This run uses the ASAP7 PDK with modified .lib files. The gates' delay, capacitance and power values were changed, so the results differ from those of the original ASAP7. The other PDK files (.lef, .gds, wire RC) are unchanged.

<file path="src/rtl/uart_led_cmd_parser.sv">
// UART LED command parser: assembles HEADER/CMD/DATA/CHK frames from uart_rx,
// executes them on an LED register and returns one response byte via uart_tx.
module uart_led_cmd_parser #(
    parameter logic [7:0] HEADER         = 8'hA5,
    parameter logic [7:0] LED_INIT       = 8'h00,
    parameter int         TIMEOUT_CYCLES = 25000
) (
    input  logic       clk,
    input  logic       rst,
    input  logic [7:0] rx_byte,
    input  logic       rx_valid,
    input  logic       tx_busy,
    output logic       tx_req,
    output logic [7:0] tx_byte,
    output logic [7:0] led,
    output logic       frame_ok,
    output logic       frame_err,
    output logic [7:0] err_cnt
);

    localparam int CW = (TIMEOUT_CYCLES > 2) ? $clog2(TIMEOUT_CYCLES) : 1;
    localparam logic [CW-1:0] TMO_LAST = CW'(TIMEOUT_CYCLES - 1);

    localparam logic [7:0] CMD_SET    = 8'h01;
    localparam logic [7:0] CMD_TOGGLE = 8'h02;
    localparam logic [7:0] CMD_READ   = 8'h03;
    localparam logic [7:0] ACK        = 8'h06;
    localparam logic [7:0] NAK        = 8'h15;

    typedef enum logic [2:0] {
        IDLE,
        GET_CMD,
        GET_DATA,
        GET_CHK,
        RESP,
        RESP_WAIT
    } state_t;

    state_t        state, state_n;
    logic [7:0]    cmd, cmd_n;
    logic [7:0]    data, data_n;
    logic [7:0]    led_n, tx_byte_n, err_cnt_n;
    logic          tx_req_n, ok_n, err_n, bump;
    logic [CW-1:0] cnt, cnt_n;
    logic          known;

    always_ff @(posedge clk) begin
        if (rst) begin
            state     <= IDLE;
            cmd       <= 8'h00;
            data      <= 8'h00;
            led       <= LED_INIT;
            tx_req    <= 1'b0;
            tx_byte   <= 8'h00;
            frame_ok  <= 1'b0;
            frame_err <= 1'b0;
            err_cnt   <= 8'h00;
            cnt       <= '0;
        end else begin
            state     <= state_n;
            cmd       <= cmd_n;
            data      <= data_n;
            led       <= led_n;
            tx_req    <= tx_req_n;
            tx_byte   <= tx_byte_n;
            frame_ok  <= ok_n;
            frame_err <= err_n;
            err_cnt   <= err_cnt_n;
            cnt       <= cnt_n;
        end
    end

    assign known = (cmd == CMD_SET) || (cmd == CMD_TOGGLE) || (cmd == CMD_READ);

    always_comb begin
        state_n   = state;
        cmd_n     = cmd;
        data_n    = data;
        led_n     = led;
        tx_req_n  = tx_req;
        tx_byte_n = tx_byte;
        ok_n      = 1'b0;
        err_n     = 1'b0;
        bump      = 1'b0;
        cnt_n     = '0;
        err_cnt_n = err_cnt;

        unique case (state)
            IDLE: begin
                if (rx_valid && rx_byte == HEADER)
                    state_n = GET_CMD;
            end
            GET_CMD, GET_DATA, GET_CHK: begin
                if (rx_valid) begin
                    if (state == GET_CMD) begin
                        cmd_n   = rx_byte;
                        state_n = GET_DATA;
                    end else if (state == GET_DATA) begin
                        data_n  = rx_byte;
                        state_n = GET_CHK;
                    end else begin
                        if (known && rx_byte == (cmd ^ data)) begin
                            ok_n = 1'b1;
                            if (cmd == CMD_SET)
                                led_n = data;
                            else if (cmd == CMD_TOGGLE)
                                led_n = led ^ data;
                            tx_byte_n = (cmd == CMD_READ) ? led : ACK;
                        end else begin
                            err_n     = 1'b1;
                            bump      = 1'b1;
                            tx_byte_n = NAK;
                        end
                        tx_req_n = 1'b1;
                        state_n  = RESP;
                    end
                end else if (cnt == TMO_LAST) begin
                    // Frame abandoned: error, but no response byte.
                    err_n   = 1'b1;
                    bump    = 1'b1;
                    state_n = IDLE;
                end else begin
                    cnt_n = cnt + 1'b1;
                end
            end
            RESP: begin
                if (tx_busy) begin
                    tx_req_n = 1'b0;
                    state_n  = RESP_WAIT;
                end
            end
            RESP_WAIT: begin
                if (!tx_busy)
                    state_n = IDLE;
            end
            default: state_n = IDLE;
        endcase

        if (bump && err_cnt != 8'hFF)
            err_cnt_n = err_cnt + 8'h01;
    end

endmodule

</file>
<file path="config.mk">
export PLATFORM = asap7
export DESIGN_NAME = uart_led_cmd_parser
export DESIGN_NICKNAME = d
export VERILOG_FILES = /design/src/rtl/uart_led_cmd_parser.sv
export SDC_FILE = /design/constraint.sdc
export NUM_CORES = 1
export LEC_CHECK = 0
export BUFFER_PORTS_ARGS = -buffer_cell BUFx2_ASAP7_75t_R
export CAP_MARGIN = 0
export CORE_AREA = 0.5 0.5 7.5 11.1
export CORNER = TC
export CTS_CLUSTER_SIZE = 8
export DETAILED_ROUTE_END_ITERATION = 10
export DIE_AREA = 0 0 8 11.6
export GPL_TIMING_DRIVEN = 1
export PLACE_DENSITY = 0.84
export SLEW_MARGIN = 0
export SYNTH_ARGS = -nofsm -noshare
export SYNTH_HDL_FRONTEND = slang
export SYNTH_SLANG_ARGS = --single-unit
export TC_NLDM_LIB_FILES = /design/modified/asap7sc7p5t_AO_RVT_TT_nldm_211120.lib /design/modified/asap7sc7p5t_INVBUF_RVT_TT_nldm_220122.lib /design/modified/asap7sc7p5t_OA_RVT_TT_nldm_211120.lib /design/modified/asap7sc7p5t_SIMPLE_RVT_TT_nldm_211120.lib /design/modified/asap7sc7p5t_SEQ_RVT_TT_nldm_220123.lib
</file>
<file path="constraint.sdc">
# times in ps, capacitances in fF
create_clock -name clk -period 750 [get_ports clk]
set_input_delay 112.5 -clock clk [delete_from_list [all_inputs] [get_ports clk]]
set_output_delay 112.5 -clock clk [all_outputs]
set_load 5 [all_outputs]
</file>
<file path="asap7_excerpts/config.mk">
# Some lines of asap7/config.mk
# The design's config.mk overrides what is set with ?=.
export DONT_USE_CELLS          = *x1p*_ASAP7* *xp*_ASAP7*
export DONT_USE_CELLS          += SDF* ICG*
export MIN_ROUTING_LAYER       ?= M2
export MIN_CLK_ROUTING_LAYER   ?= M4
export MAX_ROUTING_LAYER       ?= M7
</file>
<file path="asap7_excerpts/tech.lef">
# Some lines of asap7/lef/asap7_tech_1x_201209.lef
LAYER M1
  TYPE ROUTING ;
  DIRECTION VERTICAL ;
  PITCH 0.036 ;
  WIDTH 0.018 ;
END M1
LAYER M2
  TYPE ROUTING ;
  DIRECTION HORIZONTAL ;
  WIDTH 0.018 ;
  PITCH 0.045 0.036 ;
END M2
LAYER M3
  TYPE ROUTING ;
  DIRECTION VERTICAL ;
  PITCH 0.036 ;
  WIDTH 0.018 ;
END M3
LAYER M4
  TYPE ROUTING ;
  DIRECTION HORIZONTAL ;
  PITCH 0.048 ;
  WIDTH 0.024 ;
END M4
LAYER M5
  TYPE ROUTING ;
  DIRECTION VERTICAL ;
  PITCH 0.048 ;
  WIDTH 0.024 ;
END M5
LAYER M6
  TYPE ROUTING ;
  DIRECTION HORIZONTAL ;
  PITCH 0.064 ;
  WIDTH 0.032 ;
END M6
LAYER M7
  TYPE ROUTING ;
  DIRECTION VERTICAL ;
  PITCH 0.064 ;
  WIDTH 0.032 ;
  TYPE ROUTING ;
  DIRECTION VERTICAL ;
END M7
# Some lines of asap7/lef/asap7sc7p5t_28_R_1x_220121a.lef
SITE asap7sc7p5t
  CLASS CORE ;
  SIZE 0.054 BY 0.270 ;
END asap7sc7p5t
</file>
<file path="asap7_excerpts/setRC.tcl">
# Some lines of asap7/setRC.tcl
# kohm/um and fF/um, for estimates until the routed wires are extracted.
set_layer_rc -layer M2 -resistance 4.62311E-02 -capacitance 1.84542E-01
set_layer_rc -layer M3 -resistance 3.63251E-02 -capacitance 1.53955E-01
set_layer_rc -layer M4 -resistance 2.03083E-02 -capacitance 1.89434E-01
set_layer_rc -layer M5 -resistance 1.93005E-02 -capacitance 1.71593E-01
set_layer_rc -layer M6 -resistance 1.18619E-02 -capacitance 1.76146E-01
set_layer_rc -layer M7 -resistance 1.25311E-02 -capacitance 1.47030E-01
set_wire_rc -signal -resistance 3.23151E-02 -capacitance 1.73323E-01
set_wire_rc -clock -resistance 5.13971E-02 -capacitance 1.44549E-01
</file>
<file path="asap7_excerpts/modified/cells.lib">
/* modified .lib (not the original values) */
/* Excerpt of the modified library that the flow read. It holds, for a selection of cell families,
   the type with the most instances after synthesis of run 1. Some cells of the worst setup path
   after layout of run 1 are included. Delay tables are given for some arcs of that path, cut to the
   rows and columns near its slews and loads. Where several tables fit an arc's edges, the slowest
   sets its delay; tables that set no delay on this path are left out. Further tables are examples,
   with their first few index points only. All files have the units and conditions of the first.
   Everything else is left out. */
/* /design/modified/asap7sc7p5t_AO_RVT_TT_nldm_211120.lib (modified) */
library (asap7sc7p5t_AO_RVT_TT_nldm_211120) {
  delay_model : table_lookup;
  capacitive_load_unit (1,ff);
  leakage_power_unit : "1pW";
  time_unit : "1ps";
  voltage_unit : "1V";
  nom_voltage : 0.7;
  lu_table_template (delay_template_7x7_x1) {
    variable_1 : input_net_transition;
    variable_2 : total_output_net_capacitance;
  }
  cell (AO21x1_ASAP7_75t_R) {
    area : 0.08748;
    leakage_power () {
      value : 89.7864;
    }
    pin (Y) {
      direction : output;
      function : "(A1 * A2) + (B)";
      timing () {
        related_pin : "A1";
        timing_sense : positive_unate;
        timing_type : combinational;
        cell_rise (delay_template_7x7_x1) {
          index_1 ("5, 10");
          index_2 ("0.72, 1.44");
          values ( \
            "11.7799, 14.092", \
            "12.5627, 14.8737" \
          );
        }
      }
    }
    pin (A1) {
      direction : input;
      capacitance : 0.622748;
      rise_capacitance : 0.622748;
      fall_capacitance : 0.613176;
    }
    pin (A2) {
      direction : input;
      capacitance : 0.638422;
      rise_capacitance : 0.638422;
      fall_capacitance : 0.637963;
    }
    pin (B) {
      direction : input;
      capacitance : 0.639225;
      rise_capacitance : 0.632251;
      fall_capacitance : 0.639225;
    }
  }
}
/* /design/modified/asap7sc7p5t_INVBUF_RVT_TT_nldm_220122.lib (modified) */
library (asap7sc7p5t_INVBUF_RVT_TT_nldm_211120) {
  lu_table_template (delay_template_7x7_x1) {
    variable_1 : input_net_transition;
    variable_2 : total_output_net_capacitance;
  }
  cell (BUFx2_ASAP7_75t_R) {
    area : 0.0729;
    leakage_power () {
      value : 120.055;
    }
    pin (Y) {
      direction : output;
      function : "A";
      timing () {
        related_pin : "A";
        timing_sense : positive_unate;
        timing_type : combinational;
        cell_rise (delay_template_7x7_x1) {
          index_1 ("5, 10");
          index_2 ("1.44, 2.88, 5.76");
          values ( \
            "19.1958, 22.9541, 29.7265", \
            "21.2108, 24.8901, 31.7866" \
          );
        }
      }
    }
    pin (A) {
      direction : input;
      capacitance : 0.464823;
      rise_capacitance : 0.464823;
      fall_capacitance : 0.46478;
    }
  }
  cell (INVx1_ASAP7_75t_R) {
    area : 0.04374;
    leakage_power () {
      value : 36.3227;
    }
    pin (Y) {
      direction : output;
      function : "!A";
      timing () {
        related_pin : "A";
        timing_sense : negative_unate;
        timing_type : combinational;
        cell_rise (delay_template_7x7_x1) {
          index_1 ("5, 10");
          index_2 ("0.72, 1.44");
          values ( \
            "6.28551, 8.95554", \
            "7.91642, 10.5705" \
          );
        }
      }
    }
    pin (A) {
      direction : input;
      capacitance : 0.60133;
      rise_capacitance : 0.60133;
      fall_capacitance : 0.601058;
    }
  }
}
/* /design/modified/asap7sc7p5t_OA_RVT_TT_nldm_211120.lib (modified) */
library (asap7sc7p5t_OA_RVT_TT_nldm_211120) {
  lu_table_template (delay_template_7x7_x1) {
    variable_1 : input_net_transition;
    variable_2 : total_output_net_capacitance;
  }
  power_lut_template (power_template_7x7_x1) {
    variable_1 : input_transition_time;
    variable_2 : total_output_net_capacitance;
  }
  cell (OA211x2_ASAP7_75t_R) {
    area : 0.11664;
    leakage_power () {
      value : 115.666;
    }
    pin (Y) {
      direction : output;
      function : "(A1 * B * C) + (A2 * B * C)";
      timing () {
        related_pin : "A1";
        timing_sense : positive_unate;
        timing_type : combinational;
        cell_rise (delay_template_7x7_x1) {
          index_1 ("5, 10");
          index_2 ("1.44, 2.88");
          values ( \
            "25.2677, 29.289", \
            "26.6211, 30.6473" \
          );
        }
      }
      internal_power () {
        related_pin : "C";
        when : "(!A1 * A2 * B)";
        rise_power (power_template_7x7_x1) {
          index_1 ("5, 10, 20");
          index_2 ("1.44, 2.88");
          values ( \
            "0.135014, 0.139449", \
            "0.1336, 0.138134", \
            "0.132592, 0.136779" \
          );
        }
      }
    }
    pin (A1) {
      direction : input;
      capacitance : 0.517378;
      rise_capacitance : 0.51211;
      fall_capacitance : 0.517378;
    }
    pin (A2) {
      direction : input;
      capacitance : 0.547922;
      rise_capacitance : 0.54765;
      fall_capacitance : 0.547922;
    }
    pin (B) {
      direction : input;
      capacitance : 0.417441;
      rise_capacitance : 0.417441;
      fall_capacitance : 0.410802;
    }
    pin (C) {
      direction : input;
      capacitance : 0.428721;
      rise_capacitance : 0.428721;
      fall_capacitance : 0.419607;
    }
  }
}
/* /design/modified/asap7sc7p5t_SIMPLE_RVT_TT_nldm_211120.lib (modified) */
library (asap7sc7p5t_SIMPLE_RVT_TT_nldm_211120) {
  lu_table_template (delay_template_7x7_x1) {
    variable_1 : input_net_transition;
    variable_2 : total_output_net_capacitance;
  }
  power_lut_template (power_template_7x7_x1) {
    variable_1 : input_transition_time;
    variable_2 : total_output_net_capacitance;
  }
  cell (AND2x2_ASAP7_75t_R) {
    area : 0.08748;
    leakage_power () {
      value : 76.3909;
    }
    pin (Y) {
      direction : output;
      function : "(A * B)";
    }
    pin (A) {
      direction : input;
      capacitance : 0.463993;
      rise_capacitance : 0.463993;
      fall_capacitance : 0.451299;
    }
    pin (B) {
      direction : input;
      capacitance : 0.505269;
      rise_capacitance : 0.504984;
      fall_capacitance : 0.505269;
    }
  }
  cell (AND2x4_ASAP7_75t_R) {
    area : 0.1458;
    pin (Y) {
      direction : output;
      function : "(A * B)";
      timing () {
        related_pin : "B";
        timing_sense : positive_unate;
        timing_type : combinational;
        cell_rise (delay_template_7x7_x1) {
          index_1 ("10, 20");
          index_2 ("2.88, 5.76");
          values ( \
            "25.0218, 29.4613", \
            "28.9876, 33.4158" \
          );
        }
      }
    }
    pin (A) {
      direction : input;
      capacitance : 0.981907;
      rise_capacitance : 0.981907;
      fall_capacitance : 0.960134;
    }
    pin (B) {
      direction : input;
      capacitance : 0.94696;
      rise_capacitance : 0.946032;
      fall_capacitance : 0.94696;
    }
  }
  cell (NAND2x1_ASAP7_75t_R) {
    area : 0.08748;
    leakage_power () {
      value : 60.2154;
    }
    pin (Y) {
      direction : output;
      function : "(!A) + (!B)";
      timing () {
        related_pin : "A";
        timing_sense : negative_unate;
        timing_type : combinational;
        cell_rise (delay_template_7x7_x1) {
          index_1 ("5, 10, 20");
          index_2 ("0.72, 1.44");
          values ( \
            "8.19791, 10.5396", \
            "9.55307, 11.9717", \
            "12.4431, 14.8161" \
          );
        }
      }
    }
    pin (A) {
      direction : input;
      capacitance : 0.81195;
      rise_capacitance : 0.81195;
      fall_capacitance : 0.782256;
    }
    pin (B) {
      direction : input;
      capacitance : 0.812071;
      rise_capacitance : 0.810851;
      fall_capacitance : 0.812071;
    }
  }
  cell (NOR2x1_ASAP7_75t_R) {
    area : 0.08748;
    leakage_power () {
      value : 68.1121;
    }
    pin (Y) {
      direction : output;
      function : "(!A * !B)";
      timing () {
        related_pin : "A";
        timing_sense : negative_unate;
        timing_type : combinational;
        cell_rise (delay_template_7x7_x1) {
          index_1 ("5, 10, 20");
          index_2 ("0.72, 1.44");
          values ( \
            "11.3953, 14.84", \
            "13.2414, 16.7134", \
            "16.1725, 20.0359" \
          );
        }
      }
    }
    pin (A) {
      direction : input;
      capacitance : 1.01137;
      rise_capacitance : 0.97338;
      fall_capacitance : 1.01137;
    }
    pin (B) {
      direction : input;
      capacitance : 1.02735;
      rise_capacitance : 1.02735;
      fall_capacitance : 1.02486;
    }
  }
  cell (OR2x2_ASAP7_75t_R) {
    area : 0.08748;
    leakage_power () {
      value : 76.5949;
    }
    pin (Y) {
      direction : output;
      function : "(A) + (B)";
    }
    pin (A) {
      direction : input;
      capacitance : 0.46618;
      rise_capacitance : 0.455821;
      fall_capacitance : 0.46618;
    }
    pin (B) {
      direction : input;
      capacitance : 0.479103;
      rise_capacitance : 0.479103;
      fall_capacitance : 0.477994;
    }
  }
  cell (OR3x1_ASAP7_75t_R) {
    area : 0.08748;
    pin (Y) {
      direction : output;
      function : "(A) + (B) + (C)";
      timing () {
        related_pin : "C";
        timing_sense : positive_unate;
        timing_type : combinational;
        cell_fall (delay_template_7x7_x1) {
          index_1 ("20, 40, 80");
          index_2 ("0.72, 1.44, 2.88, 5.76, 11.52");
          values ( \
            "40.5113, 45.1806, 52.8839, 66.2687, 91.1443", \
            "45.3055, 50.0209, 57.7775, 71.1246, 96.0517", \
            "52.1703, 57.086, 65.1119, 78.691, 103.758" \
          );
        }
      }
    }
    pin (A) {
      direction : input;
      capacitance : 0.544188;
      rise_capacitance : 0.544188;
      fall_capacitance : 0.542259;
    }
    pin (B) {
      direction : input;
      capacitance : 0.508817;
      rise_capacitance : 0.498404;
      fall_capacitance : 0.508817;
    }
    pin (C) {
      direction : input;
      capacitance : 0.50908;
      rise_capacitance : 0.497695;
      fall_capacitance : 0.50908;
    }
  }
  cell (OR4x1_ASAP7_75t_R) {
    area : 0.10206;
    pin (Y) {
      direction : output;
      function : "(A) + (B) + (C) + (D)";
      timing () {
        related_pin : "D";
        timing_sense : positive_unate;
        timing_type : combinational;
        cell_fall (delay_template_7x7_x1) {
          index_1 ("20, 40, 80");
          index_2 ("2.88, 5.76");
          values ( \
            "65.2929, 79.6518", \
            "69.6699, 84.0243", \
            "76.5396, 91.1286" \
          );
        }
      }
    }
    pin (A) {
      direction : input;
      capacitance : 0.548481;
      rise_capacitance : 0.548481;
      fall_capacitance : 0.545098;
    }
    pin (B) {
      direction : input;
      capacitance : 0.507707;
      rise_capacitance : 0.497788;
      fall_capacitance : 0.507707;
    }
    pin (C) {
      direction : input;
      capacitance : 0.503955;
      rise_capacitance : 0.494067;
      fall_capacitance : 0.503955;
    }
    pin (D) {
      direction : input;
      capacitance : 0.521853;
      rise_capacitance : 0.510409;
      fall_capacitance : 0.521853;
    }
  }
  cell (XNOR2x2_ASAP7_75t_R) {
    area : 0.16038;
    leakage_power () {
      value : 113.538;
    }
    pin (Y) {
      direction : output;
      function : "(A * B) + (!A * !B)";
      internal_power () {
        related_pin : "B";
        when : "!A";
        rise_power (power_template_7x7_x1) {
          index_1 ("5, 10, 20");
          index_2 ("1.44, 2.88, 5.76");
          values ( \
            "0.421134, 0.427875, 0.434499", \
            "0.41773, 0.424191, 0.430572", \
            "0.412716, 0.419177, 0.425921" \
          );
        }
      }
    }
    pin (A) {
      direction : input;
      capacitance : 1.00183;
      rise_capacitance : 0.997445;
      fall_capacitance : 1.00183;
    }
    pin (B) {
      direction : input;
      capacitance : 0.968558;
      rise_capacitance : 0.968558;
      fall_capacitance : 0.860843;
    }
  }
  cell (XOR2x2_ASAP7_75t_R) {
    area : 0.16038;
    pin (Y) {
      direction : output;
      function : "(A * !B) + (!A * B)";
      timing () {
        related_pin : "B";
        timing_sense : negative_unate;
        timing_type : combinational;
        when : "A";
        cell_rise (delay_template_7x7_x1) {
          index_1 ("20, 40");
          index_2 ("1.44, 2.88");
          values ( \
            "42.2681, 46.513", \
            "48.8496, 53.1682" \
          );
        }
      }
    }
    pin (A) {
      direction : input;
      capacitance : 0.948462;
      rise_capacitance : 0.864321;
      fall_capacitance : 0.948462;
    }
    pin (B) {
      direction : input;
      capacitance : 1.00119;
      rise_capacitance : 1.00119;
      fall_capacitance : 0.993267;
    }
  }
}
/* /design/modified/asap7sc7p5t_SEQ_RVT_TT_nldm_220123.lib (modified) */
library (asap7sc7p5t_SEQ_RVT_TT_nldm_220123) {
  lu_table_template (delay_template_7x7) {
    variable_1 : input_net_transition;
    variable_2 : total_output_net_capacitance;
  }
  power_lut_template (passive_power_template_7x1) {
    variable_1 : input_transition_time;
  }
  cell (DFFHQNx1_ASAP7_75t_R) {
    area : 0.2916;
    leakage_power () {
      value : 243.521;
    }
    pin (QN) {
      direction : output;
      function : "IQN";
      timing () {
        related_pin : "CLK";
        timing_sense : non_unate;
        timing_type : rising_edge;
        cell_fall (delay_template_7x7) {
          index_1 ("20, 40, 80");
          index_2 ("2.88, 5.76");
          values ( \
            "68.4311, 81.731", \
            "74.4528, 87.755", \
            "82.7358, 96.0461" \
          );
        }
      }
    }
    pin (CLK) {
      direction : input;
      capacitance : 0.479483;
      rise_capacitance : 0.479212;
      fall_capacitance : 0.479483;
      internal_power () {
        when : "(!D * !QN)";
        fall_power (passive_power_template_7x1) {
          index_1 ("5, 10");
          values ( \
            "0.407424, 0.404988" \
          );
        }
      }
    }
    pin (D) {
      direction : input;
      capacitance : 0.56441;
      rise_capacitance : 0.56441;
      fall_capacitance : 0.561263;
    }
    ff (IQN,IQNN) {
      clocked_on : "CLK";
      next_state : "!D";
    }
  }
}
</file>
The following results are with the modified .lib, not the original.
# ---- The excerpt's cells in the synthesized netlist of run 1
# cell_type count area_um2
set synth_cell_usage {}
lappend synth_cell_usage {DFFHQNx1 61 17.788}
lappend synth_cell_usage {INVx1 48 2.100}
lappend synth_cell_usage {NAND2x1 27 2.362}
lappend synth_cell_usage {XNOR2x2 22 3.528}
lappend synth_cell_usage {OA211x2 21 2.449}
lappend synth_cell_usage {AND2x2 17 1.487}
lappend synth_cell_usage {OR2x2 16 1.400}
lappend synth_cell_usage {OR3x1 16 1.400}
lappend synth_cell_usage {BUFx2 11 0.802}
lappend synth_cell_usage {AO21x1 10 0.875}
lappend synth_cell_usage {OR4x1 9 0.919}
lappend synth_cell_usage {NOR2x1 6 0.525}
lappend synth_cell_usage {XOR2x2 3 0.481}
lappend synth_cell_usage {AND2x4 1 0.146}
lappend synth_cell_usage {{types not in the excerpt (16)} 70 7.888}
lappend synth_cell_usage {{all cells} 338 44.148}

# ---- Worst setup path after layout of run 1, arc by arc
# Extracted parasitics: loads include the wires, and delays are computed at the effective capacitance, not at the whole load.
dict set report layout_path_start {
  path_kind {reg-to-reg}
  launch_clock_arrival_ps 66.9
}
# cell_type pins edges wire_delay_in_ps input_slew_ps load_fF cell_delay_ps
set layout_arcs {}
lappend layout_arcs {DFFHQNx1 {CLK -> QN} {rise -> fall} 0.0 31.3 4.00 76.8}
lappend layout_arcs {OR5x1 {A -> Y} {fall -> fall} 0.4 46.7 2.76 74.8}
lappend layout_arcs {OR3x1 {C -> Y} {fall -> fall} 0.2 41.1 2.62 56.5}
lappend layout_arcs {OR3x1 {C -> Y} {fall -> fall} 0.2 33.1 3.33 58.0}
lappend layout_arcs {OR4x1 {D -> Y} {fall -> fall} 0.5 39.6 3.40 72.0}
lappend layout_arcs {OR3x1 {C -> Y} {fall -> fall} 0.3 43.4 1.67 51.9}
lappend layout_arcs {XOR2x2 {B -> Y} {fall -> rise} 0.1 25.1 0.98 42.5}
lappend layout_arcs {AND2x4 {B -> Y} {rise -> rise} 0.1 11.9 0.70 22.4}
dict set report layout_capture {
  arrival_ps 523.6
  required_ps 804.6
  slack_ps 281.0
}

The following results are with the modified .lib, not the original.
==> summary.txt, run 1 <==
Synthesis
  • Ys Warns: 1
  • Most instantiated library cell after synthesis: DFFHQNx1
  • Synth cell count leaders: 61 x DFFHQNx1, 48 x INVx1, 27 x NAND2x1
  • Synth top area share: 0.403
  • Top FF cell, synth: DFFHQNx1
  • Synth area leaders: DFFHQNx1 40%, XNOR2x2 8.0%, OA211x2 5.5%, NAND2x1 5.4%, INVx1 4.8%
  • Synth Instances: about 340
  • Largest area contributor in the netlist: DFFHQNx1
  • Async set-or-reset flop fraction in the synthesized netlist: 0
  • Post-synth cell types: 30
  • Post-Syn Nets: 350
  • Synth Cell Area: 44.1 um^2
  • Syn avg cell area: between 0.1 and 0.15 um^2
  • Seq/Total Area, Yosys: 0.403
  • Register bit total from synthesis: 61

Critical path
  • Crit Path Max Fanout: 5
  • Delay-heaviest family, CP: simple AND/OR/NAND/NOR gates
  • Crit-path cells: OR5x1, OR3x1, OR3x1, OR4x1, OR3x1, XOR2x2, AND2x4
  • CP Capture Type: flip-flop
  • WP data arrival: about 520 ps
  • Worst r2r path cells: 7
  • CP Buf/Inv Count: 0
  • RR Startpoint: cnt[0]$_SDFF_PP0_
  • WP data required: 805 ps
  • Slowest CP cell: DFFHQNx1
  • Crit-path most repeated cell: OR3x1
  • FF-to-FF setup slack: between 200 and 300 ps
  • Crit path kind: reg -> reg
  • FF-to-FF End: cnt[14]$_SDFF_PP0_
  • Crit start category: flip-flop
  • Max stage delay on crit path: ~77 ps

Detailed routing
  • WL M3: about 400 um
  • Wl on M2: approximately 250 um
  • Final ANT Viol Nets: 0
  • Top Layer Used: M5
  • Post-Route WL: just over 700 um
  • Routed WL per cell: around 1.6 um
  • M4 wire len: ~50 um
  • Pre-antenna DRT Iters: 2
  • Vias: between 2000 and 3000
  • Vias per inst: around 6.5
  • # DRC: 0
  • Initial drt markers: 46

GRT
  • Largest net degree at the start of global routing: 32
  • Global-route usage over all layers: 0.0994
  • Grt ovf: 0
  • First-pass GRT wire length: around 1.2 mm
  • Vias in the first global route: around 2800

Floorplan
  • Core Region: about 73 um^2
  • Die H: approximately 12 um
  • Initial Util: 0.607
  • Row count: 39
  • Io pins: 39
  • Die area: 92.8 um^2
  • Die width: ~8 um

Outcome
  • Status: finished, final reports clean

Timing
  • Slew headroom: 0.453
  • Clock skew: ~5.2 ps
  • Period utilization: 0.625
  • Final setup vio count: 0
  • RSZ-0062 raised after global routing: false
  • TNS Setup: 0 ps
  • Worst-margin pin slew: about 170 ps
  • Fin crit period: about 470 ps
  • Fin. Hold Viols: 0
  • Post-route setup slack: 281 ps
  • Max-slew violations: 0
  • Worst hold margin: ~56 ps
  • FMAX: between 2000 and 2500 MHz

Min path
  • Hold path depth: 1
  • Critical hold path startpoint: err_cnt[7]$_SDFFE_PP0P_
  • Worst Hold End: err_cnt[7]$_SDFFE_PP0P_
  • Worst hold path type: reg -> reg

Clock tree
  • CTS Buffer Depth: 2
  • Num CTS Buffers: 9
  • CTS tree: done
  • Clock-pin slew on the worst setup and hold paths: 32 ps
  • CTS H-tree lvls: 3
  • Skew-Pair Late Insertion Delay: between 60 and 70 ps
  • Setup Buffers After CTS: 0
  • Hold Buf Count CTS: 0
  • Clock sinks: 61
  • Root buffer cell: BUFx2
  • Post-CTS sizing: 0

Power
  • Pleak: between 30 and 40 nW
  • Peak supply drop: around 0.0011 V
  • Total Power: about 190 uW
  • PD cells: 3790 nW/um^2

Flow run
  • Max-cap violations: 0

Layout
  • Fin area: approximately 49 um^2
  • Post-Layout Cell Count: 454
  • Nets: ~380
  • Fraction of layout cells with a size suffix above 1: 0.407
  • Post-layout util: 0.678
  • Area Overhead vs Synth: 11.7%
  • ANT cells: 0

Placement
  • I/O Buffers: 38
  • Setup WS pre-CTS: 282 ps
  • DP Area: just under 50 um^2
  • Detailed placer's ending HPWL: 539 um
  • Final GP Congestion: just over 0.5
  • Dpl cells: 439
sequential cells by signal (all words and copies together), names as in the netlist:
signal and count:
frame_err 1, cmd 8, frame_ok 1, led 8, err_cnt 8, data 8
tx_byte 8, tx_req 1, cnt 15, state 3
layout make-up:
class / instances / area, um^2
well taps: 78 / 2.27
clock inverters: 1 / 0.0729
multi-input cells: 214 / 23.1
clock buffers: 14 / 1.21
flip-flops and latches: 61 / 17.8
repair buffers: 38 / 2.77
fillers: 362 / 23.5
inverters: 48 / 2.10
how the worst max path moves through the flow:
stage	from	end	slack, ps	cells after the start
2_1_floorplan	cnt[3]$_SDFF_PP0_	cnt[14]$_SDFF_PP0_	303	7
3_3_place_gp	cnt[3]$_SDFF_PP0_	cnt[14]$_SDFF_PP0_	289	7
3_5_place_dp	cnt[0]$_SDFF_PP0_	cnt[14]$_SDFF_PP0_	282	7
4_1_cts	cnt[0]$_SDFF_PP0_	cnt[14]$_SDFF_PP0_	280	7
5_1_grt	cnt[0]$_SDFF_PP0_	cnt[14]$_SDFF_PP0_	268	7
6_report	cnt[0]$_SDFF_PP0_	cnt[14]$_SDFF_PP0_	281	7
cells in the final DEF, fill, tap and decap left out, types with 4 or more instances in the layout:
cell type	count
AND2x2	17
OR4x1	9
OA21x2	18
AND4x1	4
BUFx2	47
AND3x1	16
AO21x1	10
AO32x1	7
OR2x2	16
INVx1	48
NAND2x1	27
OA211x2	21
OR3x1	16
OAI22x1	4
DFFHQNx1	61
XNOR2x2	22
NOR2x1	6
logic make-up after synthesis:
family,count (synthesis),share of synthesized area
AOI/OAI and AO/OA,71,0.187
xor gates and xnor gates,25,0.0908
and+or+nand+nor,118,0.245
DFF,61,0.403
buffers and inverters,63,0.0736
report_power, final:
group | switching, mW | internal, mW
Clock | 0.0322 | 0.0189
Combinational | 0.0255 | 0.0266
Sequential | 0.00805 | 0.0754
Total | 0.0658 | 0.121
metal layers:
layer  global-route usage  up-vias
M1                      -     1210
M2                  0.188     1598
M3                  0.220      126
M4                 0.0367       33
M5                 0.0381        0
M6                      0        0
M7                      0        -
(Power assumes the default switching activity.)
==> run 2: changes to the inputs <==
CORE_AREA = 0.5 0.5 7.7 11.4   (was 0.5 0.5 7.5 11.1)
DIE_AREA = 0 0 8.2 11.9   (was 0 0 8 11.6)
PLACE_DENSITY = 0.81   (was 0.84)
clock period = 450 ps   (was 750 ps; I/O delays follow)
The following results are with the modified .lib, not the original.
==> run 2 against run 1 <==
  * Clock power increased by 91%
  * Register-to-register slack worse by 260 ps
  * Largest cell class unchanged
  * Utilization shrank 2.3 points
  * Worst setup slack worse by 260 ps
  * Via count is 0.47% lower
  * Routed wire length fell by 0.70%
  * Final cell count rose by 2.4%
  * Sequential power grew 64%
==> summary.txt, run 2 (synthesis results as in run 1) <==
GRT
  • Vias in the first global route: 2822
  • Grt ovf: 0
  • Largest net degree at the start of global routing: 21
  • Global-route usage over all layers: 0.0960
  • First-pass GRT wire length: about 1.2 mm

Flow run
  • Max-cap violations: 0

Placement
  • Final GP Congestion: 0.539
  • Detailed placer's ending HPWL: ~540 um
  • DP Area: slightly below 50 um^2
  • I/O Buffers: 38

Detailed routing
  • Initial drt markers: 31
  • Vias per inst: between 6 and 7
  • # DRC: 0
  • Wl on M2: ~250 um
  • Final ANT Viol Nets: 0
  • Pre-antenna DRT Iters: 4
  • Post-Route WL: 710 um
  • WL M3: ~400 um
  • Routed WL per cell: around 1.5 um
  • M4 wire len: about 47 um
  • Vias: 2953

Layout
  • Nets: between 300 and 400
  • Commonest non-fill, non-tap cell in the layout: DFFHQNx1
  • Final-layout fill cell count: ~450
  • Post-layout util: 0.655
  • Largest register FFs: 15
  • Area Overhead vs Synth: 14.2%
  • Fin area: 50.4 um^2
  • Most frequent cells in the layout: 61 x DFFHQNx1, 48 x INVx1, 38 x BUFx2
  • Fraction of layout cells with a size suffix above 1: 0.421
  • Biggest register: cnt
  • ANT cells: 0

Clock tree
  • CTS H-tree lvls: 3
  • CTS tree: done
  • Root buffer cell: BUFx4
  • Skew-Pair Late Insertion Delay: between 60 and 70 ps
  • Hold Buf Count CTS: 0
  • Clock-pin slew on the worst setup and hold paths: around 22 ps
  • Setup Buffers After CTS: 0
  • CTS Buffer Depth: 2
  • Num CTS Buffers: 9
  • Post-CTS sizing: 0
  • Clock sinks: 61

Floorplan
  • Initial Util: 0.573
  • Io pins: 39
  • Core Region: between 70 and 80 um^2
  • Die width: between 8 and 9 um
  • Die area: around 98 um^2
  • Die H: approximately 12 um
  • Row count: 40

Power
  • Peak supply drop: 0.00172 V
  • PD cells: approximately 6500 nW/um^2
  • Pleak: 37.6 nW

Timing
  • Worst hold margin: 21.8 ps
  • Worst-margin pin slew: between 150 and 200 ps
  • Fin. Hold Viols: 0
  • FMAX: approximately 2400 MHz
  • RSZ-0062 raised after global routing: false
  • TNS Setup: 0 ps
  • Slew headroom: 0.451
  • Fin crit period: roughly 420 ps
  • Period utilization: 0.944
  • Final setup vio count: 0
  • Max-slew violations: 0
  • Clock skew: 3.90 ps

Critical path
  • WP data required: a little over 500 ps
  • Crit Path Max Fanout: 4
  • Crit start category: flip-flop
  • Crit path kind: reg -> reg
  • WP data arrival: 480 ps
  • CP Capture Type: flip-flop

Min path
  • Worst hold path type: in -> reg

Outcome
  • Status: finished, final reports clean
[run 2: cell types whose count changed in the layout (fill, tap and decap cells not counted), sizes merged]
cell,delta
BUF,+9
[run 2: path summary, 6_finish.rpt]
path	from	endpoint	slack, ps	depth (start not counted)
setup / recovery	cnt[1]$_SDFF_PP0_	cnt[14]$_SDFF_PP0_	25	7
hold / removal	tx_busy	tx_req$_SDFFE_PP0P_	22	3
setup reg to reg	cnt[1]$_SDFF_PP0_	cnt[14]$_SDFF_PP0_	25	7
hold reg to reg	tx_byte[0]$_SDFFE_PP0P_	tx_byte[0]$_SDFFE_PP0P_	56	1
[run 2: final cells by class]
class | count | area [um^2] | share of cell area
clock buffers | 14 | 1.47 | 0.0292
multi-input cells | 214 | 23.1 | 0.458
inverters | 48 | 2.10 | 0.0416
flip-flops and latches | 61 | 17.8 | 0.353
clock inverters | 1 | 0.0729 | 0.00145
repair buffers | 47 | 3.56 | 0.0705
well taps | 80 | 2.33 | 0.0463
[run 2: critical path, stage by stage, from the launching register on]
cell and delay (ps):
DFFHQNx1 71, OR5x1 69, OR3x1 54, OR3x1 48, OR4x1 55, OR3x1 48, XOR2x2 43, AND2x4 23
[run 2: where the power goes]
group	internal (mW)	switching [mW]
Sequential	0.126	0.0109
Clock	0.0439	0.0535
Combinational	0.0460	0.0460
[run 2: metrics by stage]
stage	instances	total power [mW]	setup slack (ps)
2_1_floorplan	338	0.224	2.54
3_3_place_gp	450	0.232	30.2
3_5_place_dp	450	0.233	25.6
4_1_cts	465	0.327	26.4
5_1_grt	465	0.338	12.9
6_report	465	0.326	25.4
[run 2: metal layers]
layer,up-vias,global-route usage,share of wire
M1,1228,-,-
M2,1577,0.181,0.35
M3,119,0.216,0.55
M4,29,0.0303,0.066
M5,0,0.0398,0.034
M6,0,0,0
M7,-,0,0
==> run 3: changes to the inputs <==
ABC_AREA = 1   (was default)
CORE_AREA = 0.5 0.5 8.6 12.7   (was 0.5 0.5 7.7 11.4)
DIE_AREA = 0 0 9.1 13.2   (was 0 0 8.2 11.9)
PLACE_DENSITY = 0.8   (was 0.81)
The following results are with the modified .lib, not the original.
==> run 3 against run 2 <==
  * Register-to-register slack improved by 120 ps
  * Clock-buffer cell count up 1
  * Hold slack better by 21 ps
  * Critical path type unchanged
==> summary.txt, run 3 <==
Layout
  • Area Overhead vs Synth: 10.8%
  • Final-layout fill cell count: between 500 and 600
  • Biggest register: cnt
  • Post-Layout Cell Count: a little over 600
  • Fraction of layout cells with a size suffix above 1: 0.249
  • ANT cells: 0
  • Nets: ~530
  • Largest register FFs: 15
  • Most frequent cells in the layout: 111 x NAND2x1, 99 x INVx1, 61 x DFFHQNx1
  • Commonest non-fill, non-tap cell in the layout: NAND2x1

Critical path
  • CP startpoint: state[2]$_SDFFE_PP0P_
  • Crit Path Max Fanout: 10
  • WP data arrival: between 300 and 400 ps
  • Delay-heaviest family, CP: simple AND/OR/NAND/NOR gates
  • RR Startpoint: state[2]$_SDFFE_PP0P_
  • FF-to-FF End: led[3]$_SDFFE_PP0P_
  • CP Depth: 9
  • CP Buf/Inv Count: 3
  • FF-to-FF setup slack: between 100 and 150 ps
  • Crit path kind: reg -> reg
  • Worst r2r path cells: 9
  • Slowest CP cell: AND3x1
  • Max stage delay on crit path: around 83 ps
  • CP Capture Type: flip-flop
  • Critical path endpoint: led[3]$_SDFFE_PP0P_
  • Crit-path cells: NAND2x1, INVx1, AND3x1, INVx5, AOI211x1, NAND2x2, INVx4, NAND2x1, AOI21x1
  • Crit-path most repeated cell: NAND2x1
  • Crit start category: flip-flop
  • WP data required: 504 ps

Synthesis
  • Most instantiated library cell after synthesis: NAND2x1
  • Synth area leaders: DFFHQNx1 31%, NAND2x1 17%, INVx1 7.7%, AOI21x1 6.6%, NAND3x1 6.2%
  • Async set-or-reset flop fraction in the synthesized netlist: 0
  • Syn avg cell area: about 0.12 um^2
  • Largest area contributor in the netlist: DFFHQNx1
  • Synth top area share: 0.315
  • Top FF cell, synth: DFFHQNx1
  • Post-synthesis simple-gate area fraction: 0.326
  • Synth cell count leaders: 111 x NAND2x1, 99 x INVx1, 61 x DFFHQNx1
  • Synth Instances: ~480
  • Largest family of logic cells by synthesized area: simple AND/OR/NAND/NOR gates
  • Post-synth cell types: 32
  • XOR/XNOR share of the synthesized area: 0.0397
  • Seq/Total Area, Yosys: 0.315
  • Area fraction in compound gates after synthesis: 0.201
  • Adder-cell share of the synthesized area: 0
  • Post-Syn Nets: between 400 and 500
  • Register bit total from synthesis: 61
  • Ys Warns: 1
  • Synth Cell Area: ~57 um^2

Clock tree
  • Hold Buf Count CTS: 0
  • CTS Buffer Depth: 2
  • Post-CTS sizing: 0
  • CTS H-tree lvls: 3
  • Clock-pin slew on the worst setup and hold paths: around 21 ps
  • Clock sinks: 61
  • Num CTS Buffers: 9
  • CTS tree: done
  • Root buffer cell: BUFx4
  • Setup Buffers After CTS: 0
  • Skew-Pair Late Insertion Delay: approximately 69 ps

Timing
  • Slew headroom: 0.394
  • FMAX: 3280 MHz
  • RSZ-0062 raised after global routing: false
  • Worst-margin pin slew: 194 ps
  • TNS Setup: 0 ps
  • Max-slew violations: 0
  • Fin crit period: a little over 300 ps
  • Final setup vio count: 0
  • Clock skew: between 4 and 5 ps
  • Period utilization: 0.678
  • Fin. Hold Viols: 0

Power
  • Internal power: 218 uW
  • Pleak: about 45 nW
  • Sw frac: 0.383
  • Psw: about 140 uW
  • Peak supply drop: around 0.0015 V
  • Sequential Power Share: 0.395
  • PD cells: approximately 5600 nW/um^2
  • Clock share of power: 0.311
  • Gate power share: 0.294

GRT
  • Largest net degree at the start of global routing: 26
  • Global-route usage over all layers: 0.104
  • Grt ovf: 0
  • First-pass GRT wire length: between 1.5 and 2 mm
  • Vias in the first global route: roughly 3700

Floorplan
  • Die area: ~120 um^2
  • Die H: 13.2 um
  • Row count: between 40 and 50
  • Die width: around 9 um
  • Core Region: around 98 um^2
  • Initial Util: 0.579
  • Io pins: 39

Detailed routing
  • Vias: approximately 3600
  • Routed WL per cell: about 1.5 um
  • Initial drt markers: 44
  • Pre-antenna DRT Iters: 3
  • # DRC: 0
  • Post-Route WL: ~920 um
  • Final ANT Viol Nets: 0
  • Vias per inst: 5.92

Outcome
  • Status: finished, final reports clean

Placement
  • I/O Buffers: 38
  • Dpl cells: roughly 600
  • Detailed placer's ending HPWL: 738 um
  • Final GP Congestion: between 0.5 and 0.6

Min path
  • Worst hold path type: in -> reg

Flow run
  • Max-cap violations: 0
-- run 3: cell count changes in the layout (fill, tap and decap cells not counted), moves of 11 or more --
| cell | delta |
|---|---|
| NAND2x1 | +84 |
| OR2x2 | -16 |
| AOI21x1 | +30 |
| NAND3x1 | +21 |
| OAI21x1 | +16 |
| INVx2 | +11 |
| INVx1 | +51 |
| NAND2x2 | +11 |
| XNOR2x2 | -22 |
| XOR2x2 | +11 |
| AND2x2 | -17 |
| AND3x1 | -12 |
-- run 3: worst min-delay path, delay by kind of cell --
| kind | cells | cell delay, ps |
|---|---|---|
| compound gates | 2 | 35 |
| buf+inv | 2 | 24 |
-- run 3: worst min-delay path by stage --
stage / slack (ps) / cells after the start / end / start
5_1_grt: 40 / 4 / state[2]$_SDFFE_PP0P_ / tx_busy
6_report: 43 / 4 / state[2]$_SDFFE_PP0P_ / tx_busy
4_1_cts: 43 / 4 / state[2]$_SDFFE_PP0P_ / tx_busy
2_1_floorplan: 51 / 1 / err_cnt[7]$_SDFFE_PP0P_ / err_cnt[7]$_SDFFE_PP0P_
3_3_place_gp: 53 / 1 / err_cnt[7]$_SDFFE_PP0P_ / err_cnt[7]$_SDFFE_PP0P_
3_5_place_dp: 53 / 1 / err_cnt[7]$_SDFFE_PP0P_ / err_cnt[7]$_SDFFE_PP0P_
-- run 3: kinds of logic (layout without fill, tap and decap cells) --
kind of cell,Yosys count,after routing
compound gates,100,100
xor+xnor,14,14
buf+inv,130,171
flops,61,61
simple gates,177,177
-- run 3: per-stage QoR --
stage                     cell area, um^2  total power, mW  hold WS (ps)   util  worst slack (ps)
after floorplan                      56.6            0.238          51.4      -               192
after global placement               60.9            0.247          52.6  0.623               135
after detailed placement             60.9            0.249          52.9  0.623               131
after CTS                            62.7            0.355          42.6  0.641               147
after global routing                 62.7            0.367          40.5  0.641               130
final                                62.7            0.354          42.9  0.641               145
-- run 3: power by group through the flow --
stage | registers [mW] | logic (mW) | clock network [mW]
6_report | 0.140 | 0.104 | 0.110
3_3_place_gp | 0.145 | 0.102 | 0
3_5_place_dp | 0.145 | 0.104 | 0
5_1_grt | 0.141 | 0.110 | 0.117
4_1_cts | 0.140 | 0.104 | 0.111
2_1_floorplan | 0.143 | 0.0957 | 0
-- run 3: area by class of cell --
cell class              instances  area [um^2]  area share
inverters                     117         5.58      0.0891
multi-input cells             291         32.0       0.511
repair buffers                 39         2.86      0.0456
flip-flops and latches         61         17.8       0.284
well taps                      90         2.62      0.0419
clock buffers                  15         1.78      0.0284
-- run 3: layer usage --
| metal | part of all wire | GRT usage | wire length, um | vias to the layer above |
|---|---|---|---|---|
| M7 | 0 | 0 | 0 | - |
| M6 | 0 | 0 | 0 | 0 |
| M5 | 0.031 | 0.0372 | 29 | 0 |
| M4 | 0.043 | 0.0272 | 40 | 36 |
| M3 | 0.59 | 0.242 | 543 | 112 |
| M2 | 0.34 | 0.190 | 310 | 1920 |
| M1 | - | - | - | 1562 |
